### src/rtl/range_burst_ctrl.sv
`default_nettype none
// ============================================================================
// Module   : range_burst_ctrl
// Purpose  : Frames a programmable-length burst of samples from a valid/ready
//            stream and sequences a min/max range-finder datapath. It pulses
//            go with the first sample and finish one cycle after the last.
//            It then holds the captured range behind a valid/ready result port.
// Ports    : clock, reset      - clock / synchronous active-high reset
//            start, cfg_len    - burst request and its length (sampled in IDLE)
//            in_data/in_valid/in_ready - sample stream
//            rf_data/rf_go/rf_finish/rf_range - datapath interface
//            res_range/res_valid/res_ready/res_partial - result port
//            busy, err_len     - status (err_len sticky until reset)
// Options  : RANGE_TIMEOUT_EN  - when defined, a burst that sees TIMEOUT idle
//            cycles in STREAM finishes early and flags res_partial.
// Revision : 1.0 - initial release
// ============================================================================
module range_burst_ctrl #(
    parameter int WIDTH   = 16,
    parameter int LEN_W   = 8,
    parameter int TIMEOUT = 255
) (
    input  logic             clock,
    input  logic             reset,
    input  logic             start,
    input  logic [LEN_W-1:0] cfg_len,
    input  logic [WIDTH-1:0] in_data,
    input  logic             in_valid,
    output logic             in_ready,
    output logic [WIDTH-1:0] rf_data,
    output logic             rf_go,
    output logic             rf_finish,
    input  logic [WIDTH-1:0] rf_range,
    output logic [WIDTH-1:0] res_range,
    output logic             res_valid,
    input  logic             res_ready,
    output logic             res_partial,
    output logic             busy,
    output logic             err_len
);

    typedef enum logic [2:0] {
        S_IDLE   = 3'd0,
        S_FIRST  = 3'd1,
        S_STREAM = 3'd2,
        S_FINISH = 3'd3,
        S_HOLD   = 3'd4
    } state_t;

    state_t             r_state;
    state_t             w_state_next;
    logic [LEN_W-1:0]   r_len;
    logic [LEN_W-1:0]   r_count;
    logic [LEN_W-1:0]   w_count_inc;
    logic [WIDTH-1:0]   r_data;
    logic [WIDTH-1:0]   r_res_range;
    logic               r_res_valid;
    logic               r_err_len;
    logic               w_accept;
    logic               w_hs;
    logic               w_timeout;

    // Acceptance depends only on state so the handshake never loops back
    // through the next-state logic.
    assign w_accept    = (r_state == S_FIRST) || (r_state == S_STREAM);
    assign w_hs        = in_valid && w_accept;
    assign w_count_inc = r_count + LEN_W'(1);

    assign in_ready  = w_accept;
    // Held sample keeps the datapath comparing a value it has already seen,
    // so idle gaps inside a burst cannot disturb min/max.
    assign rf_data   = w_hs ? in_data : r_data;
    assign res_range = r_res_range;
    assign res_valid = r_res_valid;
    assign busy      = (r_state != S_IDLE);
    assign err_len   = r_err_len;

`ifdef RANGE_TIMEOUT_EN
    localparam int C_IDLE_W = $clog2(TIMEOUT + 1);

    logic [C_IDLE_W-1:0] r_idle;
    logic                r_forced;
    logic                r_res_partial;

    // Fires on the TIMEOUT-th consecutive cycle without a handshake.
    assign w_timeout   = (r_state == S_STREAM) && !w_hs &&
                         (r_idle == C_IDLE_W'(TIMEOUT - 1));
    assign res_partial = r_res_partial;

    always_ff @(posedge clock) begin
        if (reset) begin
            r_idle        <= '0;
            r_forced      <= 1'b0;
            r_res_partial <= 1'b0;
        end else begin
            if ((r_state != S_STREAM) || w_hs) begin
                r_idle <= '0;
            end else begin
                r_idle <= r_idle + C_IDLE_W'(1);
            end

            if (w_timeout) begin
                r_forced <= 1'b1;
            end else if (r_state == S_FINISH) begin
                r_res_partial <= r_forced;
                r_forced      <= 1'b0;
            end else if ((r_state == S_HOLD) && res_ready) begin
                r_res_partial <= 1'b0;
            end
        end
    end
`else
    // Folds to 0; keeps TIMEOUT referenced when the feature is compiled out.
    localparam logic C_NO_PARTIAL = (TIMEOUT < 0);

    assign w_timeout   = 1'b0;
    assign res_partial = C_NO_PARTIAL;
`endif

    // Next-state and datapath strobes.
    always_comb begin
        w_state_next = r_state;
        rf_go        = 1'b0;
        rf_finish    = 1'b0;
        case (r_state)
            S_IDLE: begin
                if (start && (cfg_len != '0)) begin
                    w_state_next = S_FIRST;
                end
            end
            S_FIRST: begin
                rf_go = in_valid;
                if (in_valid) begin
                    w_state_next = (r_len == LEN_W'(1)) ? S_FINISH : S_STREAM;
                end
            end
            S_STREAM: begin
                if (in_valid && (w_count_inc == r_len)) begin
                    w_state_next = S_FINISH;
                end else if (w_timeout) begin
                    w_state_next = S_FINISH;
                end
            end
            S_FINISH: begin
                rf_finish    = 1'b1;
                w_state_next = S_HOLD;
            end
            S_HOLD: begin
                if (res_ready) begin
                    w_state_next = S_IDLE;
                end
            end
            default: begin
                w_state_next = S_IDLE;
            end
        endcase
    end

    always_ff @(posedge clock) begin
        if (reset) begin
            r_state     <= S_IDLE;
            r_len       <= '0;
            r_count     <= '0;
            r_data      <= '0;
            r_res_range <= '0;
            r_res_valid <= 1'b0;
            r_err_len   <= 1'b0;
        end else begin
            r_state <= w_state_next;

            if ((r_state == S_IDLE) && start) begin
                if (cfg_len == '0) begin
                    r_err_len <= 1'b1;
                end else begin
                    r_len   <= cfg_len;
                    r_count <= '0;
                end
            end

            if (w_hs) begin
                r_data  <= in_data;
                r_count <= w_count_inc;
            end

            if (r_state == S_FINISH) begin
                r_res_range <= rf_range;
                r_res_valid <= 1'b1;
            end else if ((r_state == S_HOLD) && res_ready) begin
                r_res_valid <= 1'b0;
            end
        end
    end

endmodule
`default_nettype wire

### config.mk
export PLATFORM = ihp-sg13g2
export DESIGN_NAME = range_burst_ctrl
export DESIGN_NICKNAME = d
export VERILOG_FILES = /design/src/rtl/range_burst_ctrl.sv
export SDC_FILE = /design/constraint.sdc
export NUM_CORES = 1
export LEC_CHECK = 0
export ABC_AREA = 1
export BUFFER_PORTS_ARGS = -buffer_cell sg13g2_buf_2
export CAP_MARGIN = 10
export CORE_UTILIZATION = 53
export CTS_BUF_LIST = sg13g2_buf_4 sg13g2_buf_8
export DETAILED_ROUTE_END_ITERATION = 8
export GPL_ROUTABILITY_DRIVEN = 1
export PLACE_DENSITY = 0.9
export SLEW_MARGIN = 30
export SYNTH_ARGS = -nofsm -noshare
export SYNTH_HDL_FRONTEND = slang
export SYNTH_SLANG_ARGS = --single-unit
### constraint.sdc
create_clock -name clock -period 1.4 [get_ports clock]
set_input_delay 0.07 -clock clock [delete_from_list [all_inputs] [get_ports clock]]
set_output_delay 0.07 -clock clock [all_outputs]
set_load 0.1 [all_outputs]
Word-level counts from Yosys, hierarchy flattened:

Index checks and enable logic that the tools add are counted.

* bits in registers: 53
* bits of input ports: 45
* logic and storage cells: 50

* add/subtract/negate cells: 1
* equal/unequal tests: 11
* mux-type cells: 14
* bitwise logic cells: 1
* reduce and logical (&&, ||, !) cells: 16

Operators with widths (number)
* two-way mux 8 bit: 3
* two-way mux 16 bit: 1
* case mux 3 bit (5 select lines): 1
* two-way mux 3 bit: 4
* adder 8 x 1 -> 8 bit, second input constant: 1
* equality test 8 x 1 -> 1 bit, second input constant: 1
* equality test 8 bit: 1
* zero test 8 bit: 1
* inequality test 2 bit, second input constant: 4
* nonzero test 8 bit: 1
* equality test 3 x 2 -> 1 bit, second input constant: 2
* AND reduction 2 bit: 3
* logical AND 1 bit: 5
* two-way mux 1 bit: 5
* AND reduction 4 bit: 1
* nonzero test 2 bit: 2
* equality test 3 x 1 -> 1 bit, second input constant: 1
* equality test 3 bit, second input constant: 1
* zero test 3 bit: 1
* nonzero test 3 bit: 1
* inequality test 2 x 1 -> 1 bit, second input constant: 1
* logical OR 1 bit: 1
* inverter 1 bit: 1

Longest topological paths before layout:

Gate-level depths: netlist of the first run.

* depth in word-level cells: 5
* gate-level depth with buffers: 15
* mapped depth without buffers: 15

Worst setup path before layout of the first run:

No wires, ideal clock.

* path kind: register -> output
* from: register r_state[2]
* to: output port rf_data[10]
* arrival: 1.969 ns
* data required time: 1.330 ns
* path slack: -0.639 ns
* cell stages (with the launch flop): 9
* path through: dfrbpq_1 -> nor2_1 -> inv_1 -> o21ai_1 -> nand2_2 -> buf_1 -> nand2b_1 -> o21ai_1 -> inv_1

* cells in the longest elaborated chain, start to end: 4

Ends and longest elaborated chain
* start: declaration: RTL line 50 `state_t r_state;`
* start signal: assignment: RTL line 169 `r_state <= w_state_next;`
* equality test 3 x 1 -> 1 bit / equality test 3 x 2 -> 1 bit (equally long branches): RTL line 65 `assign w_accept = (r_state == S_FIRST) || (r_state == S_STREAM);`
* logical OR 1 bit (*): RTL line 65
* named net in_ready: RTL line 29 `output logic in_ready,`
* logical AND 1 bit (*): RTL line 66 `assign w_hs = in_valid && w_accept;`
* two-way mux 16 bit (*)
* end: declaration: RTL line 30 `output logic [WIDTH-1:0] rf_data,`

Mark *: on every way through the listed nets, which the timed path passes. The rest lies on a longest branch.

Final worst setup path of the first run:

* from: register r_count[0]
* to: register r_state[0]

* cells in the longest elaborated chain, start to end: 5

Ends and longest elaborated chain
* start: declaration: RTL line 53 `logic [LEN_W-1:0] r_count;`
* start signal: assignment: RTL line 182 `r_count <= w_count_inc;`
* adder 8 x 1 -> 8 bit: RTL line 67 `assign w_count_inc = r_count + LEN_W'(1);`
* equality test 8 bit: RTL line 138 `if (in_valid && (w_count_inc == r_len)) begin`
* logical AND 1 bit: RTL line 138
* inequality test 2 x 1 -> 1 bit (no source line)
* AND reduction 4 bit (no source line)

No other way between the ends.
A chain may end at the register's enable or synchronous reset.

==> reports/metrics.sh, run 1 <==
CRITICAL_PATH.ENDPOINT='r_state[0]'
STATIC-LEAKAGE-POWER_nW=157.6
ROUTED_LEN_INST_UM=28.73
FP-ROW-COUNT=24
PERIOD_NEEDED_NS=1.650
MAXCAPVIOLCOUNT=0
WORST_SLACK_NS=-0.2501
GRT_PASS1_VIAS=3047
NUM-FILL-CELLS=249
HOLDCRITSTARTPOINT='cfg_len[0]'
DRT_PASS1_ITERATIONS=4
FIN_SKEW_NS=0.01530
CTS-BUFFERS-INSERTED=9
CTS.PATH.MAX_BUFFERS=2
TIGHTESTPINTRANSITION_NS=0.2900
CTS.SINK_COUNT=53
SYNTHTOPCELLSBYAREA='dfrbpq_1 (55%), o21ai_1 (8.2%), inv_1 (6.8%)'
HTREE_LEVELS=3
RELSLEWSLACK_PCT=88.43
DETAILED_ROUTE_DRC_ERROR_COUNT=0
DIE_X_UM=129.7
WORSTSKEWPAIRLATENCY_NS=0.25
FINAL.HOLD.WORST_SLACK_NS=0.02547
NUM_ANTENNA_CELLS=0
COUNT_OF_PINS_OVER_THEIR_SLEW_LIMIT=0
UNREPAIRED_SETUP_ENDPOINTS_AFTER_GLOBAL_ROUTING='yes'
WORST_EP_ARRIVAL_TIME_NS=1.78
YS_WARN_COUNT=1
TAPCELLS=0
R2R_END='r_state[0]'
GRT.BUSIEST_LAYER='Metal2'
CRIT_REQUIRED_NS=1.53
PORT_BUFFERS=82
TRITONCTS='done'
DIEHEIGHT_UM=129.7
NETS=574
SYN-MEAN-INSTANCE-AREA_UM2=14.59
SYNTH.DISTINCT_CELLS=22
CRITICAL_PATH.STARTPOINT='r_count[0]'
DETAILEDPLACE.WORSTSLACK_NS=0.005048
AREA.GROWTH.SYNTH_TO_FINAL_PCT=52.40
NETLIST_INSTANCES=326
GR-USAGE-ALL-LAYERS_PCT=11.31
POST-SYNTH-TOP-AREA-CELL='dfrbpq_1'
INITIAL_UTILIZATION_PCT=55.74
GLOBALPLACE.CONGESTION=0.5595
ROUTED_WIRELENGTH_UM=15340
GRT_USE_METAL3_PCT=14.05
METAL2_USAGE_PCT=30.86
GRT_MAX_DEGREE=9
IOS=84
FINALCRITPERIODSHARE_PCT=117.9
INITIALDRTVIOLATIONCOUNT=406
GRT_PASS1_WL_UM=21120
NUM_VIAS=3257
SETUP_VIOL_COUNT_FINAL=33
POST_ROUTE_CELLS_DRIVE_ABOVE_1_SHARE_PCT=27.53
REGTOREGSETUPSLACK_NS=-0.25
TIMING.REG2REG.WORST_PATH_DEPTH=10
STATUS='complete, but fails checks'
WORST_SETUP_HOLD_PATH_CLK_SLEW_NS=0.06
NETLIST_AREA_UM2=4757
MIN_PATH_TYPE='in2reg'
PLACEABLECOREAREA_UM2=8535
POWERDENSITY_nW_PER_UM2=945.6
TIMING.CRITICAL_PATH.FANOUT_MAX=6
WORSTSETUPSTARTPOINTTYPE='flip-flop'
GRT.METAL4_USAGE_PCT=2.974
MAX_FREQ_MHz=606.0
MAX_FANOUT_VIOLATION_COUNT=0
SYNTH.TOP_CELL.AREA_SHARE_PCT=54.58
HOLD_VIOLATIONS=0
ANTENNA_FOUND_INITIAL=0
MULTI_INPUT_COMB_AREA_UM2=1776
PATH_CLASS='reg2reg'
VIOLATIONS='setup timing'
PLACE.DETAILED.HPWL_UM=8177
ROUTE.ANTENNA.REMAINING_NETS=0
GRT_REMAINING_OVERFLOW=0
R2R_START='r_count[0]'
WORST_IR_DROP_VDD_uV=11050
DIE_AREA_UM2=16830
SEQUENTIAL_CELL_AREA_UM2=2605
SEQUENTIAL_FRACTION_OF_THE_SYNTHESIS_AREA_PCT=54.58
YOSYS_REG_BITS=53
CTS_ROOT_BUFFER='buf_4'
DETAILED_ROUTE_VIAS_PER_INSTANCE=6.099
CRIT_END_CATEGORY='flip-flop'
## power breakdown
group	switching, mW	total [mW]	internal, mW
combinational	2.25	3.73	1.47
sequential	0.101	2.51	2.41
clock	0.364	0.617	0.253
## cell type report
cell class              count  area share (%)
flip-flops and latches     53           35.94
repair buffers            153           26.28
multi-input cells         199           24.50
inverters                  59           5.556
tie cells                  54           5.405
clock buffers               9           1.802
clock inverters             7          0.5255
## state kept, by name, summed over array words and instances (netlist names)
name       flops
err_len        1
res_range     16
r_count        8
res_valid      1
r_data        16
r_state        3
r_len          8
## critical path: stages, from the launching register on
cell      delay, ns
dfrbpq_2       0.24
nand3_1        0.16
nor2_2         0.15
nand4_1        0.28
xnor2_1        0.22
xnor2_1        0.15
nand2_2        0.08
nand2_2        0.05
nand2_2        0.06
nand2_2        0.04
nor2b_1        0.10
## cell usage in the layout, fill, tap and decap left out
master         count
a21oi_1           35
a22oi_1            2
and2_1             1
and3_1             1
buf_1             55
buf_16            13
buf_2             72
buf_4             13
buf_8              8
dfrbpq_1          48
dfrbpq_2           5
dlygate4sd3_1      1
inv_1             47
inv_2              6
inv_4             13
nand2_1           33
nand2_2            7
nand2b_1          20
nand3_1           10
nand4_1            5
nor2_1            24
nor2_2             9
nor2b_1            1
nor2b_2            1
nor3_1             1
nor4_1             2
o21ai_1           43
tiehi             53
tielo              1
xnor2_1            4
## synth_stat cells (all sizes together)
| library cell | n |
|---|---|
| nand2b | 20 |
| nor2 | 33 |
| a22oi | 2 |
| nor4 | 2 |
| inv | 59 |
| buf | 13 |
| and3 | 1 |
| nand3 | 10 |
| dfrbpq | 53 |
| and2 | 1 |
| nor3 | 1 |
| xnor2 | 4 |
| tiehi | 1 |
| tielo | 1 |
| nand4 | 5 |
| nor2b | 2 |
| o21ai | 43 |
| nand2 | 40 |
| a21oi | 35 |
## logic make-up (layout without fill, tap and decap cells)
group | count (synthesis) | in the layout | share of synthesized area (%)
buffers and inverters | 72 | 228 | 8.772
and+or+nand+nor | 115 | 115 | 19.79
DFF | 53 | 53 | 54.58
other | 2 | 54 | 0.3051
xor gates and xnor gates | 4 | 4 | 1.220
AOI/OAI and AO/OA | 80 | 80 | 15.33
## routing by layer
layer | share of wire, % | wire, µm | vias to the layer above
Metal4 | 16 | 2455 | 22
Metal3 | 35 | 5403 | 322
Metal1 | - | - | 1431
Metal5 | 0.63 | 97 | -
Metal2 | 48 | 7387 | 1482
## timing repair
action / in CTS / in global routing
gates cloned: 0 / 0
setup buffers: 40 / 19
hold buffers: 1 / 0
endpoints found under the hold margin: 2 / 0
endpoints found under the setup margin: 16 / 28
gates resized for setup: 20 / 24
pin swaps: 9 / 13
## per-stage QoR
| stage | setup TNS, ns | std cells | total power [mW] | utilization, % | area [µm²] |
|---|---|---|---|---|---|
| floorplan | -20.44 | 378 | 4.406 | - | 5238 |
| finish | -2.585 | 534 | 6.856 | 84.95 | 7250 |
| detailed placement | 0 | 471 | 5.560 | 75.94 | 6481 |
| CTS | -0.3507 | 528 | 6.509 | 83.12 | 7094 |
| global placement | 0 | 471 | 5.492 | 75.94 | 6481 |
| global route | -4.734 | 534 | 7.059 | 84.95 | 7250 |
## how the worst min path moves through the flow
stage | to | slack, ns | cells after the start
after global placement | r_count[1] | 0.25 | 2
after detailed placement | r_data[6] | 0.25 | 2
after global routing | r_len[0] | 0.02 | 3
after CTS | r_len[0] | 0.02 | 3
final | r_len[0] | 0.03 | 3
after floorplan | r_len[0] | 0.17 | 2
No activity file was read; power rests on OpenSTA's default activity.
==> run 2, diff against run 1 <==
Settings changed: CORE_MARGIN set to 18.
Clock period 1.4 ns to 1.65 ns, I/O delays scaled along.
==> reports/metrics.sh, run 2 (synthesis results as in run 1) <==
STATUS='finished, final reports clean'
HOLD_VIOLATIONS=0
GLOBALPLACE.CONGESTION=0.5543
GRT_PASS1_VIAS=2511
WORSTSKEWPAIRLATENCY_NS=0.23
MIN_PATH_TYPE='in2reg'
ROUTED_LEN_INST_UM=20.16
CRITICAL_PATH.MAX_STAGE_DELAY_NS=0.20
DETAILROUTE.WIRELENGTH.METAL4_UM=369
TIMING.CRITICAL_PATH.FANOUT_MAX=8
PLACEABLECOREAREA_UM2=8535
TAPCELLS=0
FP-ROW-COUNT=24
INITIAL_UTILIZATION_PCT=55.74
COUNT_OF_PINS_OVER_THEIR_SLEW_LIMIT=0
TOTAL_POWER_mW=4.900
PATH_CELLS='inv_1 -> nor2_2 -> nand2_2 -> o21ai_1 -> nand2_2 -> buf_4 -> o21ai_1 -> buf_1 -> buf_1 -> buf_1 -> buf_1 -> buf_1 -> buf_1 -> nor2_1'
NUM-FILL-CELLS=383
CP_COMMON_CELL='buf_1'
NETS=556
CTS.PATH.MAX_BUFFERS=2
PORT_BUFFERS=82
CRITPATHBUFINV=8
ROUTED_WIRELENGTH_UM=10400
CRIT_REQUIRED_NS=1.77
FINALCRITPERIODSHARE_PCT=95.23
CTS-BUFFERS-INSERTED=9
GRT_MAX_DEGREE=9
NUM_ANTENNA_CELLS=0
POWERDENSITY_nW_PER_UM2=751.6
STDCELL_COUNT=516
PERIOD_NEEDED_NS=1.571
FIN_SKEW_NS=0.007467
TIGHTESTPINTRANSITION_NS=0.2317
DETAILED_ROUTE_VIAS_PER_INSTANCE=4.975
TOTAL_LENGTH_OF_ROUTED_METAL3_WIRES_UM=4024
MAXCAPVIOLCOUNT=0
METAL2_ROUTED_LENGTH_UM=5996
LAYOUT_COMMONEST_CELL='buf_2'
MAX_FANOUT_VIOLATION_COUNT=0
DIE_X_UM=130.7
DRT_PASS1_ITERATIONS=4
POST_ROUTE_CELLS_DRIVE_ABOVE_1_SHARE_PCT=22.87
CRIT_END_CATEGORY='flip-flop'
WORST_IR_DROP_VDD_uV=9668
RELSLEWSLACK_PCT=90.76
DIEHEIGHT_UM=130.7
UNREPAIRED_SETUP_ENDPOINTS_AFTER_GLOBAL_ROUTING='yes'
TRITONCTS='done'
PLACED_CELLS=467
LAYOUT.CORE_UTILIZATION_PCT=76.38
IOS=84
CTS_ROOT_BUFFER='buf_4'
CTS.SINK_COUNT=53
WORSTSETUPSTARTPOINTTYPE='flip-flop'
INITIALDRTVIOLATIONCOUNT=172
CRIT_SLOWEST_CELL='dfrbpq_1'
DIE_AREA_UM2=17090
TOP_FAMILY_BY_DELAY_ON_CRITICAL_PATH='buffers and inverters'
PLACE.DETAILED.HPWL_UM=8024
MAX_FREQ_MHz=636.4
GRT_PASS1_WL_UM=15930
AREA.GROWTH.SYNTH_TO_FINAL_PCT=37.03
REGTOREGSETUPSLACK_NS=0.08
PATH_CLASS='reg2reg'
WORST_SETUP_HOLD_PATH_CLK_SLEW_NS=0.05
ROUTE.ANTENNA.REMAINING_NETS=0
SETUP_VIOL_COUNT_FINAL=0
STATIC-LEAKAGE-POWER_nW=167.3
GR-USAGE-ALL-LAYERS_PCT=8.212
NUM_VIAS=2567
HTREE_LEVELS=3
GRT_REMAINING_OVERFLOW=0
DETAILED_ROUTE_DRC_ERROR_COUNT=0
WORST_EP_ARRIVAL_TIME_NS=1.69
FINAL_CELL_MIX='buf_2 (72), tiehi (53), dfrbpq_1 (52)'
ANTENNA_FOUND_INITIAL=0
## run 2: path summary, 6_finish.rpt
path,cells past startpoint,endpoint,startpoint
min reg2reg,2,res_range[8],res_range[8]
max,14,r_data[13],r_state[0]
max reg2reg,14,r_data[13],r_state[0]
min,3,res_range[12],rf_range[12]
## run 2: area by class of cell
class	instances	area, µm²	share of cell area (%)
Clock buffer	9	130.6	2.004
Timing Repair Buffer	135	1225	18.79
Multi-Input combinational cell	199	1740	26.69
Sequential cell	53	2598	39.86
Inverter	59	395.5	6.067
Clock inverter	7	38.10	0.5845
Tie cell	54	391.9	6.012
## run 2: per-stage QoR
stage	TNS, ns	worst slack (ns)	cell area (µm²)	hold slack [ns]
final	0	0.07873	6519	0.04954
after global routing	-0.2783	-0.04811	6519	0.03428
after CTS	-0.03246	-0.03246	6390	0.01215
after detailed placement	0	0.1915	6007	0.2618
after global placement	0	0.2513	6007	0.2553
after floorplan	-9.532	-0.2742	5238	0.1820
## run 2: what timing repair did
| item | 4_1_cts | 5_1_grt |
|---|---|---|
| pin swaps | 9 | 11 |
| setup endpoints to repair | 12 | 20 |
| setup buffers | 22 | 9 |
| hold buffers | 0 | 2 |
| hold endpoints to repair | 0 | 3 |
| gates resized for setup | 10 | 7 |
## run 2: per-layer routing
layer | global-route usage (%) | vias to the layer above | share of wire, %
Metal1 | - | 1394 | -
Metal2 | 23.02 | 1085 | 58
Metal3 | 11.17 | 84 | 39
Metal4 | 0.2737 | 4 | 3.5
Metal5 | 0 | - | 0.11
## run 2: power breakdown
part	internal (mW)	switching [mW]
clock network	0.214	0.281
registers	2.04	0.0635
logic	0.630	1.67
total	2.89	2.01
## run 2: worst reg2reg max path, stage by stage (launching register included)
cell	delay [ns]
dfrbpq_1	0.20
inv_1	0.08
nor2_2	0.08
nand2_2	0.08
o21ai_1	0.09
nand2_2	0.14
buf_4	0.13
o21ai_1	0.17
buf_1	0.12
buf_1	0.07
buf_1	0.07
buf_1	0.07
buf_1	0.07
buf_1	0.07
nor2_1	0.03
==> run 3, diff against run 2 <==
Settings changed: ABC_AREA 1 to 0, SETUP_SLACK_MARGIN set to 0.5.
==> reports/metrics.sh, run 3 <==
ANTENNA_FOUND_INITIAL=0
CRITICAL_PATH.MAX_STAGE_DELAY_NS=0.20
DOMINANTREGCELLSYNTH='dfrbpq_1'
HOLD_VIOLATIONS=0
DRT_PASS1_ITERATIONS=5
NETLIST_TOP_CELLS_COUNT='dfrbpq_1 (53), nand2_1 (37), a21oi_1 (31)'
GRT_PASS1_WL_UM=16660
DIE_AREA_UM2=17640
GR-USAGE-ALL-LAYERS_PCT=8.554
HTREE_LEVELS=3
DIEHEIGHT_UM=132.8
PERIOD_NEEDED_NS=1.294
GRT_REMAINING_OVERFLOW=0
YOSYS_REG_BITS=53
ROUTE.ANTENNA.REMAINING_NETS=0
PLACED_CELLS=411
PATH_CLASS='reg2reg'
GLOBALPLACE.CONGESTION=0.5428
NETS=512
NETLIST_INSTANCES=276
CTS-BUFFERS-INSERTED=9
POST_ROUTE_CELLS_DRIVE_ABOVE_1_SHARE_PCT=30.98
CTS.PATH.MAX_BUFFERS=2
MAXCAPVIOLCOUNT=0
FIN_SKEW_NS=0.006861
CRIT_END_CATEGORY='flip-flop'
POST-SYNTH-TOP-AREA-CELL='dfrbpq_1'
PLACEABLECOREAREA_UM2=9117
INITIAL_UTILIZATION_PCT=54.49
NETLIST_AREA_UM2=4968
PORT_BUFFERS=82
STATIC-LEAKAGE-POWER_nW=193.7
NUM_ANTENNA_CELLS=0
IOS=84
NUM_VIAS=2637
DIE_X_UM=132.8
FINAL_CELL_MIX='buf_2 (72), tiehi (53), dfrbpq_1 (46)'
MAX_FANOUT_VIOLATION_COUNT=0
SETUP_VIOL_COUNT_FINAL=0
MAX_FREQ_MHz=772.7
WORST_SETUP_HOLD_PATH_CLK_SLEW_NS=0.05
DETAILED_ROUTE_VIAS_PER_INSTANCE=5.635
WORSTSKEWPAIRLATENCY_NS=0.23
RELSLEWSLACK_PCT=87.74
LAYOUT.CORE_UTILIZATION_PCT=76.96
CRIT_REQUIRED_NS=1.77
CTS.SINK_COUNT=53
WORST_EP_ARRIVAL_TIME_NS=1.41
SYN-MEAN-INSTANCE-AREA_UM2=18.00
MIN_PATH_TYPE='in2reg'
R2R_START='r_state[1]'
PLACE_AREA_UM2=6006
TRITONCTS='done'
ROUTED_WIRELENGTH_UM=11900
SYNTH.DISTINCT_CELLS=34
LAYOUT_COMMONEST_CELL='buf_2'
STATUS='finished, final reports clean'
GRT_PASS1_VIAS=2471
CP_COMMON_CELL='buf_1'
POWERDENSITY_nW_PER_UM2=700.8
R2R_END='r_state[1]'
NUM-FILL-CELLS=352
CRITICAL_PATH.ENDPOINT='r_state[1]'
ROUTED_LEN_INST_UM=25.43
FINALCRITPERIODSHARE_PCT=78.43
TIMING.CRITICAL_PATH.FANOUT_MAX=3
FIN_SETUP_TNS_NS=0
YS_WARN_COUNT=1
WORSTSETUPSTARTPOINTTYPE='flip-flop'
FINAL_CELL_AREA_UM2=7016
PLACE.DETAILED.HPWL_UM=7809
CRITICAL_PATH.STARTPOINT='r_state[1]'
TIMING.REG2REG.WORST_PATH_DEPTH=14
SYNTH.TOP_CELL.AREA_SHARE_PCT=52.27
REGTOREGSETUPSLACK_NS=0.36
CRIT_SLOWEST_CELL='dfrbpq_2'
STDCELL_COUNT=468
TOTAL_POWER_mW=4.917
TIGHTESTPINTRANSITION_NS=0.3075
SEQUENTIAL_FRACTION_OF_THE_SYNTHESIS_AREA_PCT=52.27
SYNTHTOPCELLSBYAREA='dfrbpq_1 (52%), a21oi_1 (5.7%), nand2_1 (5.4%)'
TAPCELLS=0
FP-ROW-COUNT=25
WORST_IR_DROP_VDD_uV=9596
GRT_MAX_DEGREE=9
CTS_ROOT_BUFFER='buf_4'
INITIALDRTVIOLATIONCOUNT=270
UNREPAIRED_SETUP_ENDPOINTS_AFTER_GLOBAL_ROUTING='yes'
MOST_COMMON_CELL_IN_THE_SYNTHESIZED_NETLIST='dfrbpq_1'
COUNT_OF_PINS_OVER_THEIR_SLEW_LIMIT=0
PATH_CELLS='xnor2_1 -> buf_1 -> buf_1 -> buf_1 -> buf_1 -> buf_1 -> buf_1 -> buf_1 -> buf_1 -> buf_1 -> buf_1 -> buf_1 -> nor3_2 -> and2_1'
AREA.GROWTH.SYNTH_TO_FINAL_PCT=41.23
DETAILED_ROUTE_DRC_ERROR_COUNT=0
## run 3: worst max-delay path: cells and delay by family, from the launching register on
kind | cells | cell delay, ns
and+or+nand+nor | 2 | 0.16
xor gates and xnor gates | 1 | 0.12
buffers and inverters | 11 | 0.70
DFF | 1 | 0.20
## run 3: final cells by class
cell class	instances	area [µm²]	area share, %
tie	54	391.9	5.586
clock inverter	3	16.33	0.2327
multi-input combinational	197	2139	30.49
inverter	7	39.92	0.5689
sequential	53	2609	37.19
timing repair buffer	145	1689	24.08
clock buffer	9	130.6	1.862
## run 3: where the power goes
group,total [mW],internal [mW],switching [mW]
clock,0.479,0.207,0.272
combinational,2.41,1.05,1.36
sequential,2.03,1.96,0.0676
## run 3: cells by family (layout without fill, tap and decap cells)
kind of cell,Yosys count,in the layout,share of synthesized area (%)
XOR/XNOR,11,11,3.214
flip-flops,53,53,52.27
AND/OR/NAND/NOR,114,114,20.23
multiplexers,27,27,10.34
AO/OA/AOI/OAI,45,45,8.398
other,2,54,0.2922
buffers and inverters,24,164,5.259
## run 3: how the worst min path moves through the flow
stage / startpoint / end / slack (ns) / cells past startpoint
after floorplan: rf_range[0] / res_range[0] / 0.19 / 2
after global placement: rf_range[3] / res_range[3] / 0.25 / 3
after detailed placement: rf_range[3] / res_range[3] / 0.26 / 3
after CTS: rf_range[4] / res_range[4] / 0.008 / 3
after global routing: rf_range[0] / res_range[0] / 0.0007 / 3
final: rf_range[8] / res_range[8] / 0.02 / 3
## run 3: stage by stage
step                worst slack, ns  hold slack, ns
finish                       0.3559         0.02441
global route                 0.2770       0.0006629
CTS                          0.3488        0.008208
detailed placement           0.2396          0.2557
global placement             0.3038          0.2524
floorplan                   0.01765          0.1883
## run 3: metal layers
metal | share of wire (%) | wire length (µm) | global-route usage [%]
Metal2 | 53 | 6295 | 23.25
Metal3 | 39 | 4641 | 12.25
Metal4 | 7.8 | 929 | 0.1344
Metal5 | 0.31 | 37 | 0
## run 3: what timing repair did
action,CTS,global route
hold endpoints to repair,0,5
setup endpoints to repair,56,50
resized for setup,60,16
pin swaps,7,11
hold buffers,0,5
setup buffers,20,20
